===== src/rtl/microcode_sequencer.sv =====
// microcode_sequencer: run-mode micro-op sequencer for the 8-bit bus CPU.
// Steps T0..T5 per instruction, parks in IDLE while the programmer owns the
// datapath, and sticks in HALT after an HLT until `programming` is pulsed.
// Optional build macro: EARLY_RETIRE_EN -- return to T0 right after the last
// non-idle micro-op of each opcode instead of padding every instruction to T5.
module microcode_sequencer #(
    parameter logic [14:0] IDLE_WORD = 15'h0FE3
) (
    input  logic        clk,
    input  logic        rst,
    input  logic        programming,
    input  logic [3:0]  opcode,
    output logic [14:0] control_word,
    output logic [2:0]  stage,
    output logic        halted
);

    typedef enum logic [2:0] {
        S_T0   = 3'd0,
        S_T1   = 3'd1,
        S_T2   = 3'd2,
        S_T3   = 3'd3,
        S_T4   = 3'd4,
        S_T5   = 3'd5,
        S_IDLE = 3'd6,
        S_HALT = 3'd7
    } stage_t;

    // control word bit positions (names with a leading n are active-low)
    localparam int C_P   = 14;
    localparam int E_P   = 13;
    localparam int L_P   = 12;
    localparam int NL_MA = 11;
    localparam int NL_MD = 10;
    localparam int NCE   = 9;
    localparam int NL_R  = 8;
    localparam int NL_I  = 7;
    localparam int NE_I  = 6;
    localparam int NL_A  = 5;
    localparam int E_A   = 4;
    localparam int S_U   = 3;
    localparam int E_U   = 2;
    localparam int NL_B  = 1;
    localparam int NL_O  = 0;

    localparam logic [3:0] OP_LDA = 4'h0;
    localparam logic [3:0] OP_ADD = 4'h1;
    localparam logic [3:0] OP_SUB = 4'h2;
    localparam logic [3:0] OP_STA = 4'h3;
    localparam logic [3:0] OP_LDI = 4'h4;
    localparam logic [3:0] OP_JMP = 4'h5;
    localparam logic [3:0] OP_OUT = 4'hE;
    localparam logic [3:0] OP_HLT = 4'hF;

    stage_t state;
    logic   retire;

`ifdef EARLY_RETIRE_EN
    logic is_nop;
    assign is_nop = (opcode >= 4'h6) && (opcode <= 4'hD);

    // flag the stage that carries the opcode's final useful micro-op
    always_comb begin
        retire = 1'b0;
        case (state)
            S_T1:    retire = is_nop;
            S_T2:    retire = (opcode == OP_LDI) || (opcode == OP_JMP) || (opcode == OP_OUT);
            S_T3:    retire = (opcode == OP_LDA);
            S_T4:    retire = (opcode == OP_ADD) || (opcode == OP_SUB) || (opcode == OP_STA);
            default: retire = 1'b0;
        endcase
    end
`else
    assign retire = 1'b0;
`endif

    // stage register; reset beats programming, programming beats everything else
    always_ff @(posedge clk) begin
        if (rst) begin
            state <= S_IDLE;
        end else if (programming) begin
            state <= S_IDLE;
        end else begin
            case (state)
                S_IDLE: state <= S_T0;
                S_HALT: state <= S_HALT;
                S_T5:   state <= S_T0;
                S_T2: begin
                    if (opcode == OP_HLT) state <= S_HALT;
                    else if (retire)      state <= S_T0;
                    else                  state <= S_T3;
                end
                default: begin
                    if (retire) state <= S_T0;
                    else        state <= stage_t'(state + 3'd1);
                end
            endcase
        end
    end

    // micro-op decode; unlisted signals keep their idle level
    always_comb begin
        control_word = IDLE_WORD;
        case (state)
            S_T0: begin
                control_word[E_P]   = 1'b1;
                control_word[NL_MA] = 1'b0;
            end
            S_T1: begin
                control_word[NCE]  = 1'b0;
                control_word[NL_I] = 1'b0;
                control_word[C_P]  = 1'b1;
            end
            S_T2: begin
                case (opcode)
                    OP_LDA, OP_ADD, OP_SUB, OP_STA: begin
                        control_word[NE_I]  = 1'b0;
                        control_word[NL_MA] = 1'b0;
                    end
                    OP_LDI: begin
                        control_word[NE_I] = 1'b0;
                        control_word[NL_A] = 1'b0;
                    end
                    OP_JMP: begin
                        control_word[NE_I] = 1'b0;
                        control_word[L_P]  = 1'b1;
                    end
                    OP_OUT: begin
                        control_word[E_A]  = 1'b1;
                        control_word[NL_O] = 1'b0;
                    end
                    default: control_word = IDLE_WORD;
                endcase
            end
            S_T3: begin
                case (opcode)
                    OP_LDA: begin
                        control_word[NCE]  = 1'b0;
                        control_word[NL_A] = 1'b0;
                    end
                    OP_ADD, OP_SUB: begin
                        control_word[NCE]  = 1'b0;
                        control_word[NL_B] = 1'b0;
                    end
                    OP_STA: begin
                        control_word[E_A]   = 1'b1;
                        control_word[NL_MD] = 1'b0;
                    end
                    default: control_word = IDLE_WORD;
                endcase
            end
            S_T4: begin
                case (opcode)
                    OP_ADD: begin
                        control_word[E_U]  = 1'b1;
                        control_word[NL_A] = 1'b0;
                    end
                    OP_SUB: begin
                        control_word[E_U]  = 1'b1;
                        control_word[S_U]  = 1'b1;
                        control_word[NL_A] = 1'b0;
                    end
                    OP_STA: control_word[NL_R] = 1'b0;
                    default: control_word = IDLE_WORD;
                endcase
            end
            default: control_word = IDLE_WORD;
        endcase
    end

    assign stage  = state;
    assign halted = (state == S_HALT);

endmodule

===== config.mk =====
export PLATFORM = asap7
export DESIGN_NAME = microcode_sequencer
export DESIGN_NICKNAME = d
export VERILOG_FILES = /design/src/rtl/microcode_sequencer.sv
export SDC_FILE = /design/constraint.sdc
export NUM_CORES = 1
export LEC_CHECK = 0
export ABC_CLOCK_PERIOD_IN_PS = 210
export BUFFER_PORTS_ARGS = -buffer_cell BUFx2_ASAP7_75t_R
export CAP_MARGIN = 20
export CORE_AREA = 0.5 0.5 4.6 4.8
export CORNER = TC
export CTS_CLUSTER_SIZE = 28
export DETAILED_ROUTE_END_ITERATION = 16
export DIE_AREA = 0 0 5.1 5.3
export PLACE_DENSITY = 0.78
export SETUP_SLACK_MARGIN = 10.0
export SKIP_CTS_REPAIR_TIMING = 1
export SLEW_MARGIN = 20
export SYNTH_ARGS = -nofsm -noshare
export SYNTH_HDL_FRONTEND = slang
export SYNTH_SLANG_ARGS = --single-unit

===== constraint.sdc =====
# times in ps, capacitances in fF
create_clock -name clk -period 210 [get_ports clk]
set_clock_uncertainty 15 [all_clocks]
set_input_delay 42 -clock clk [delete_from_list [all_inputs] [get_ports clk]]
set_output_delay 42 -clock clk [all_outputs]
set_load 5 [all_outputs]

---- Yosys cells after proc, flatten, opt, wreduce, memory -nomap -nowiden ----
Index checks and enable logic that the tools add are counted.
cells by class
  eq/ne operators ......................... 14
  reductions and logical operators ........ 8
  muxes and demuxes ....................... 24
  add/sub/neg operators ................... 1
operator list
  cell                                                                   number
  7-bit one-hot mux with 3 select lines                                  1
  1-bit 2-to-1 mux                                                       19
  3-bit equality test, second input constant                             4
  3-bit one-hot mux with 3 select lines                                  1
  4-bit by 2-bit equality test with 1-bit output, second input constant  2
  4-bit by 3-bit equality test with 1-bit output, second input constant  2
  4-bit equality test, second input constant                             2
  3-bit by 2-bit equality test with 1-bit output, second input constant  2
  2-bit OR reduction                                                     3
  6-bit OR reduction                                                     1
  4-bit by 1-bit equality test with 1-bit output, second input constant  1
  4-bit zero test                                                        1
  1-bit one-hot mux with 2 select lines                                  2
  4-bit OR reduction                                                     1
  3-bit by 1-bit adder with 3-bit output, second input constant          1
  3-bit by 1-bit equality test with 1-bit output, second input constant  1
  3-bit zero test                                                        1
  3-bit 2-to-1 mux                                                       1
  3-bit OR reduction                                                     1
word-level totals
  register bits after elaboration ......... 3

---- Logic depth before layout (Yosys ltp) ----
Gate-level depths: netlist of run 1.
  depth after elaboration ................. 4
  mapped depth ............................ 5
  gate-level depth less buffers ........... 4

---- Worst setup path before layout of run 1 ----
Ideal clock, no wire load.
  kind .................................... register -> output
  start point ............................. register state[1] (netlist: stage[1])
  end point ............................... output control_word[5]
  data required time ...................... 153.0 ps
  cell stages (with the launch flop) ...... 5
  setup slack ............................. -38.8 ps
  arrival time ............................ 191.8 ps
  cells stage by stage .................... DFFHQNx1 > INVx1 > OR3x1 > OR4x1 > OA21x2
on the way
  word-level cells in the longest chain between the ends .. 2
  elaborated cells on any way between the ends .. 4
  those cells by class .................... 3 x eq/ne; 1 x mux
ends and longest elaborated chain
  element                                                                                       line  source
  start: declaration                                                                            55    stage_t state;
  start signal: assignment                                                                      95    else state <= stage_t'(state + 3'd1);
  3-bit equality test / 3-bit by 2-bit equality test with 1-bit output (equally long branches)  104   case (state)
  7-bit one-hot mux with 3 select lines (*)                                                     104
  end: declaration                                                                              13    output logic [14:0] control_word,
Mark *: on every way between the ends. The rest lies on a longest branch, timed or not.

---- Final worst setup path of run 1 ----
  start point ............................. register state[0] (netlist: stage[0])
  end point ............................... output control_word[5]
Same word-level chain as after synthesis.

==> results of run 1 <==
final cells by class:
type                       instances  area [um2]  area share (%)
clock buffer                       4      0.2916           2.345
inverter                          11      0.6415           5.158
multi-input combinational         41       4.432           35.64
sequential                         3      0.8894           7.151
tap                               30      0.8748           7.034
timing repair buffer              46       5.307           42.67
worst max-delay path: stages (launching register included):
cell	delay, ps
DFFHQNx2	74
BUFx6f	28
OR5x1	41
AND3x1	17
OA21x2	24
BUFx6f	20
layer usage:
metal	routed length, um	share of wire, %	GRT usage, %
M2	64	37	15.32
M3	86	50	15.18
M4	14	8.2	1.593
M5	6	3.5	2.995
M6	0	0	0
M7	0	0	0
per-stage QoR:
| step | TNS, ps | util, % | instances |
|---|---|---|---|
| final | -1077 | 75.82 | 135 |
| after global routing | -1164 | 75.82 | 135 |
| after CTS | -1101 | 63.56 | 131 |
| after detailed placement | -506.4 | 61.78 | 127 |
| after global placement | -487.1 | 61.78 | 127 |
| after floorplan | -97.79 | - | 59 |
how the worst max path moves through the flow:
stage | startpoint | endpoint | slack, ps | depth (start not counted)
6_report | stage[0] | control_word[5] | -86 | 5
5_1_grt | stage[0] | control_word[5] | -90 | 5
4_1_cts | stage[0] | control_word[5] | -92 | 5
3_5_place_dp | stage[0] | control_word[5] | -55 | 5
3_3_place_gp | stage[0] | control_word[5] | -53 | 5
2_1_floorplan | stage[0] | control_word[5] | -32 | 5
kinds of logic after synthesis:
kind of cell	synth area share, %
buffers and inverters	18.34
AND/OR/NAND/NOR	53.30
AO/OA/AOI/OAI	13.69
flip-flops	14.67
cell usage in the layout, fill, tap and decap left out, types with 2 or more instances in the layout:
cell and count:
AND2x2 2, INVx3 3, INVx1 6, AND4x2 2, OR3x1 3, BUFx6f 23
BUFx2 10, BUFx3 16, DFFHQNx1 2, OA21x2 4, NOR2x1 5, AND3x4 2
OR3x2 4, OR5x1 4, AND3x1 3
power by group:
part	switching [mW]	leakage (nW)	internal, mW
clock	0.00849	0.273	0.0190
sequential	0.00191	0.720	0.0185
combinational	0.0217	16.3	0.0252
total	0.0321	17.3	0.0627
==> metrics.yaml, run 1 <==
clock_network:
  cts_sinks: 3
  cts_made_buffers: 3
  insertion_delay_ps: 33
  htreeDepth: 1
  cts_tree: "done"
  cts_buffer_depth: 2
  cts-root-buf: "BUFx2"
  clk_pin_slew_ps: 9
synth:
  yosysSeqAreaShare_pct: 14.67
  synth_area_leader_cell: "DFFHQNx1"
  syn_area_per_cell_um2: 0.1011
  ys_seq_elements: 3
  netlist_instances: 59
  yosys_warnings: 1
  synthFlopType: "DFFHQNx1"
  yosys-top-cells-count: "9 x INVx1, 7 x OR3x1, 6 x NOR2x1"
  synth-async-reset-ratio_pct: 0
  synth_top_area_share_pct: 14.67
  synth_cell_types: 20
  yosysMostFrequentCell: "INVx1"
  synth_fp_nets: 66
  synth_area_um2: 5.963
  synthTopCellsByArea: "DFFHQNx1 15%, OR3x1 10%, BUFx6f 9.8%"
hold_path:
  min_to: "stage[0]"
  hp-start: "programming"
  hold_depth: 3
  hold_path.class: "in2reg"
timing:
  finalSetupViolations: 21
  finalCritPeriodShare_pct: 140.8
  final.setup.worst_slack_ps: -85.60
  worst_slew_pin_slew_ps: 48.42
  max_freq_mhz: 3383
  whs_ps: 20.31
  min_period_ps: 295.6
  maxSlewHeadroom_pct: 84.87
  hold_viol: 0
  rsz0062_at_grt: "true"
  final_max_slew_viol_count: 0
global_routing:
  grt.overflow.total: 0
  grt_pass1_wl_um: 249
  grt_use_total_pct: 7.267
  grt_max_degree: 8
  grt_pass1_vias: 650
die:
  rows: 15
  core_area_um2: 16.40
  die_w_um: 5.100
  io_pins: 26
  start_util_pct: 36.36
  die_y_um: 5.300
  die-area_um2: 27.03
detailed_routing:
  vias: 726
  wl_per_cell_um: 1.267
  wirelength_um: 171
  first_pass_iters: 1
  ant_nets: 0
  via_per_inst: 5.378
  drc: 0
  drtIter0Drc: 0
outcome:
  status: "finished with violations"
  violations: "negative setup slack"
critical_path:
  criticalPathCategory: "reg2out"
  cp-end-kind: "output port"
  cp.arrival_ps: 239
  regToRegSetupSlack_ps: -27
  critPathMaxFanout: 4
  crit_required_ps: 153
  setup.worst_path.start_class: "flip-flop"
  r2r_start: "stage[1]"
  timing.rr.end: "stage[1]"
  ff2ff_path_depth: 7
pwr:
  p_leak_nw: 17.30
  ir_drop_mv: 1.615
  power_mw: 0.09486
  powerDensity_mw_per_mm2: 7628
finish:
  fill_cells: 100
  post_route_cells_drive_above_1_share_pct: 73.33
  syn_to_final_growth_pct: 108.6
  final_cell_area_um2: 12.44
  diodes: 0
  fin_nets: 113
  largest_register_ff_count: 3
placement:
  hpwl_um: 131.5
  port_buffers: 25
  dpl_cell_area_um2: 10.13
  dp_worst_setup_slack_ps: -54.78
  gp_congestion: 0.4722
job:
  maxCapViolations: 0
(Power assumes the default switching activity.)
==> run 2: changes to the inputs <==
ABC_CLOCK_PERIOD_IN_PS = 342   (was 210)
HOLD_SLACK_MARGIN = 2.0   (was unset)
PLACE_DENSITY = 0.75   (was 0.78)
clock period = 342 ps   (was 210 ps; I/O delays follow)
==> metrics.yaml, run 2 (synthesis results as in run 1) <==
clock_network:
  htreeDepth: 1  # unchanged
  clk_pin_slew_ps: 9  # about the same
  cts_tree: "done"  # unchanged
  cts_sinks: 3  # unchanged
  cts-root-buf: "BUFx2"  # unchanged
  cts_buffer_depth: 2  # unchanged
  cts_made_buffers: 3  # unchanged
  insertion_delay_ps: 34  # was 33 ps
critical_path:
  crit_slowest_cell: "DFFHQNx2"  # unchanged
  setup.worst_path.start_class: "flip-flop"  # unchanged
  crit_required_ps: 259  # was 153 ps
  cp.arrival_ps: 243  # was 239 ps
  criticalPathCategory: "reg2out"  # unchanged
  cp-end-kind: "output port"  # unchanged
  critPathMaxFanout: 6  # was 4
  critPathMaxStageDelay_ps: 71  # was 74 ps
  path_cells: "NAND2x2 > OR5x2 > AND3x1 > OA21x2 > BUFx6f"  # was BUFx6f > OR5x1 > AND3x1 > OA21x2 > BUFx6f
finish:
  largest_register_ff_count: 3  # unchanged
  fin_nets: 97  # was 113
  post_route_cells_drive_above_1_share_pct: 56.18  # was 73.33%
  diodes: 0  # unchanged
  final_common_cell: "BUFx2"  # was BUFx6f
  final_cell_mix: "28 x BUFx2, 9 x INVx1, 7 x OR3x1, 6 x NOR2x1"  # was 23 x BUFx6f, 16 x BUFx3, 10 x BUFx2, 6 x INVx1, 5 x NOR2x1
  final_cell_area_um2: 8.908  # was 12.44 um2
  syn_to_final_growth_pct: 49.39  # was 108.6%
timing:
  rsz0062_at_grt: "false"  # was true
  final_max_slew_viol_count: 0  # unchanged
  finalCritPeriodShare_pct: 95.32
  worst_slew_pin_slew_ps: 45.62  # was 48.42 ps
  final.setup.worst_slack_ps: 15.99  # was -85.60 ps
  finalSetupViolations: 0  # was 21
  min_period_ps: 326.0
  maxSlewHeadroom_pct: 85.74  # was 84.87%
  hold_viol: 0  # unchanged
  whs_ps: 43.85  # was 20.31 ps
  max_freq_mhz: 3067
placement:
  port_buffers: 25  # unchanged
  dp_worst_setup_slack_ps: 21.07  # was -54.78 ps
  gp_congestion: 0.4722  # unchanged
  hpwl_um: 102.3  # was 131.5 um
  dpl_cell_area_um2: 8.340  # was 10.13 um2
detailed_routing:
  wirelength_um: 128  # was 171 um
  vias: 640  # was 726
  via_per_inst: 5.378  # about the same
  drtIter0Drc: 6  # was 0
  drc: 0  # unchanged
  first_pass_iters: 2  # was 1
  ant_nets: 0  # unchanged
  wl_per_cell_um: 1.076  # was 1.267 um
die:
  io_pins: 26  # unchanged
  die_w_um: 5.100  # unchanged
  die-area_um2: 27.03  # unchanged
  rows: 15  # unchanged
  core_area_um2: 16.40  # unchanged
  die_y_um: 5.300  # unchanged
  start_util_pct: 36.36  # unchanged
hold_path:
  hold_path.class: "in2reg"  # unchanged
global_routing:
  grt_use_total_pct: 6.291  # was 7.267%
  grt_max_degree: 11  # was 8
  grt_pass1_vias: 605  # was 650
  grt_pass1_wl_um: 214  # was 249 um
  grt.overflow.total: 0  # unchanged
job:
  maxCapViolations: 0  # unchanged
outcome:
  status: "completed"  # was finished with violations
pwr:
  p_leak_nw: 8.937  # was 17.30 nW
  ir_drop_mv: 0.8640  # was 1.615 mV
  powerDensity_mw_per_mm2: 5361  # was 7628 mW/mm2
[run 2: cell types whose count changed in the layout (fill, tap and decap cells not counted), moves of 2 or more]
cell,previous run,this run
BUFx6f,23,1
OR3x2,4,0
INVx3,3,0
AND3x4,2,0
INVx1,6,9
BUFx3,16,5
BUFx2,10,28
AND3x1,3,5
OR3x1,3,7
[run 2: layout make-up]
class / count / area [um2]
clock buffers: 4 / 0.2916
fillers: 103 / 7.494
inverters: 11 / 0.5103
multi-input cells: 41 / 3.995
flip-flops and latches: 3 / 0.9040
well taps: 30 / 0.8748
repair buffers: 30 / 2.333
[run 2: critical path: cells and delay by family, from the launching register on]
kind | cells | cell delay, ps
AOI/OAI and AO/OA | 1 | 24
DFF | 1 | 71
and+or+nand+nor | 3 | 92
buffers and inverters | 1 | 19
[run 2: per-layer routing]
layer	track usage, %	routed length [um]	vias up
M1	-	-	265
M2	14.81	50	316
M3	10.77	58	41
M4	1.239	9	18
M5	4.326	10	0
M6	0	0	0
M7	0	0	-
[run 2: path summary, 6_finish.rpt]
path          startpoint         endpoint  slack, ps  depth (start not counted)
max             stage[0]  control_word[5]         16                          5
min          programming         stage[0]         44                          3
max reg2reg     stage[2]         stage[2]        127                          4
min reg2reg     stage[0]         stage[0]         87                          2
[run 2: stage by stage]
stage	std cells	power, mW	util, %	setup TNS [ps]
after global routing	119	0.04943	54.31	0
after detailed placement	113	0.02973	50.84	0
after global placement	113	0.02968	50.84	0
after floorplan	59	0.02614	-	0
final	119	0.04776	54.31	0
after CTS	117	0.04690	52.62	-1.770
[run 2: report_power, final]
part,total (mW),switching [mW],internal (mW)
clock,0.0172,0.00553,0.0116
combinational,0.0179,0.0104,0.00751
sequential,0.0127,0.00122,0.0115
total,0.0478,0.0171,0.0306
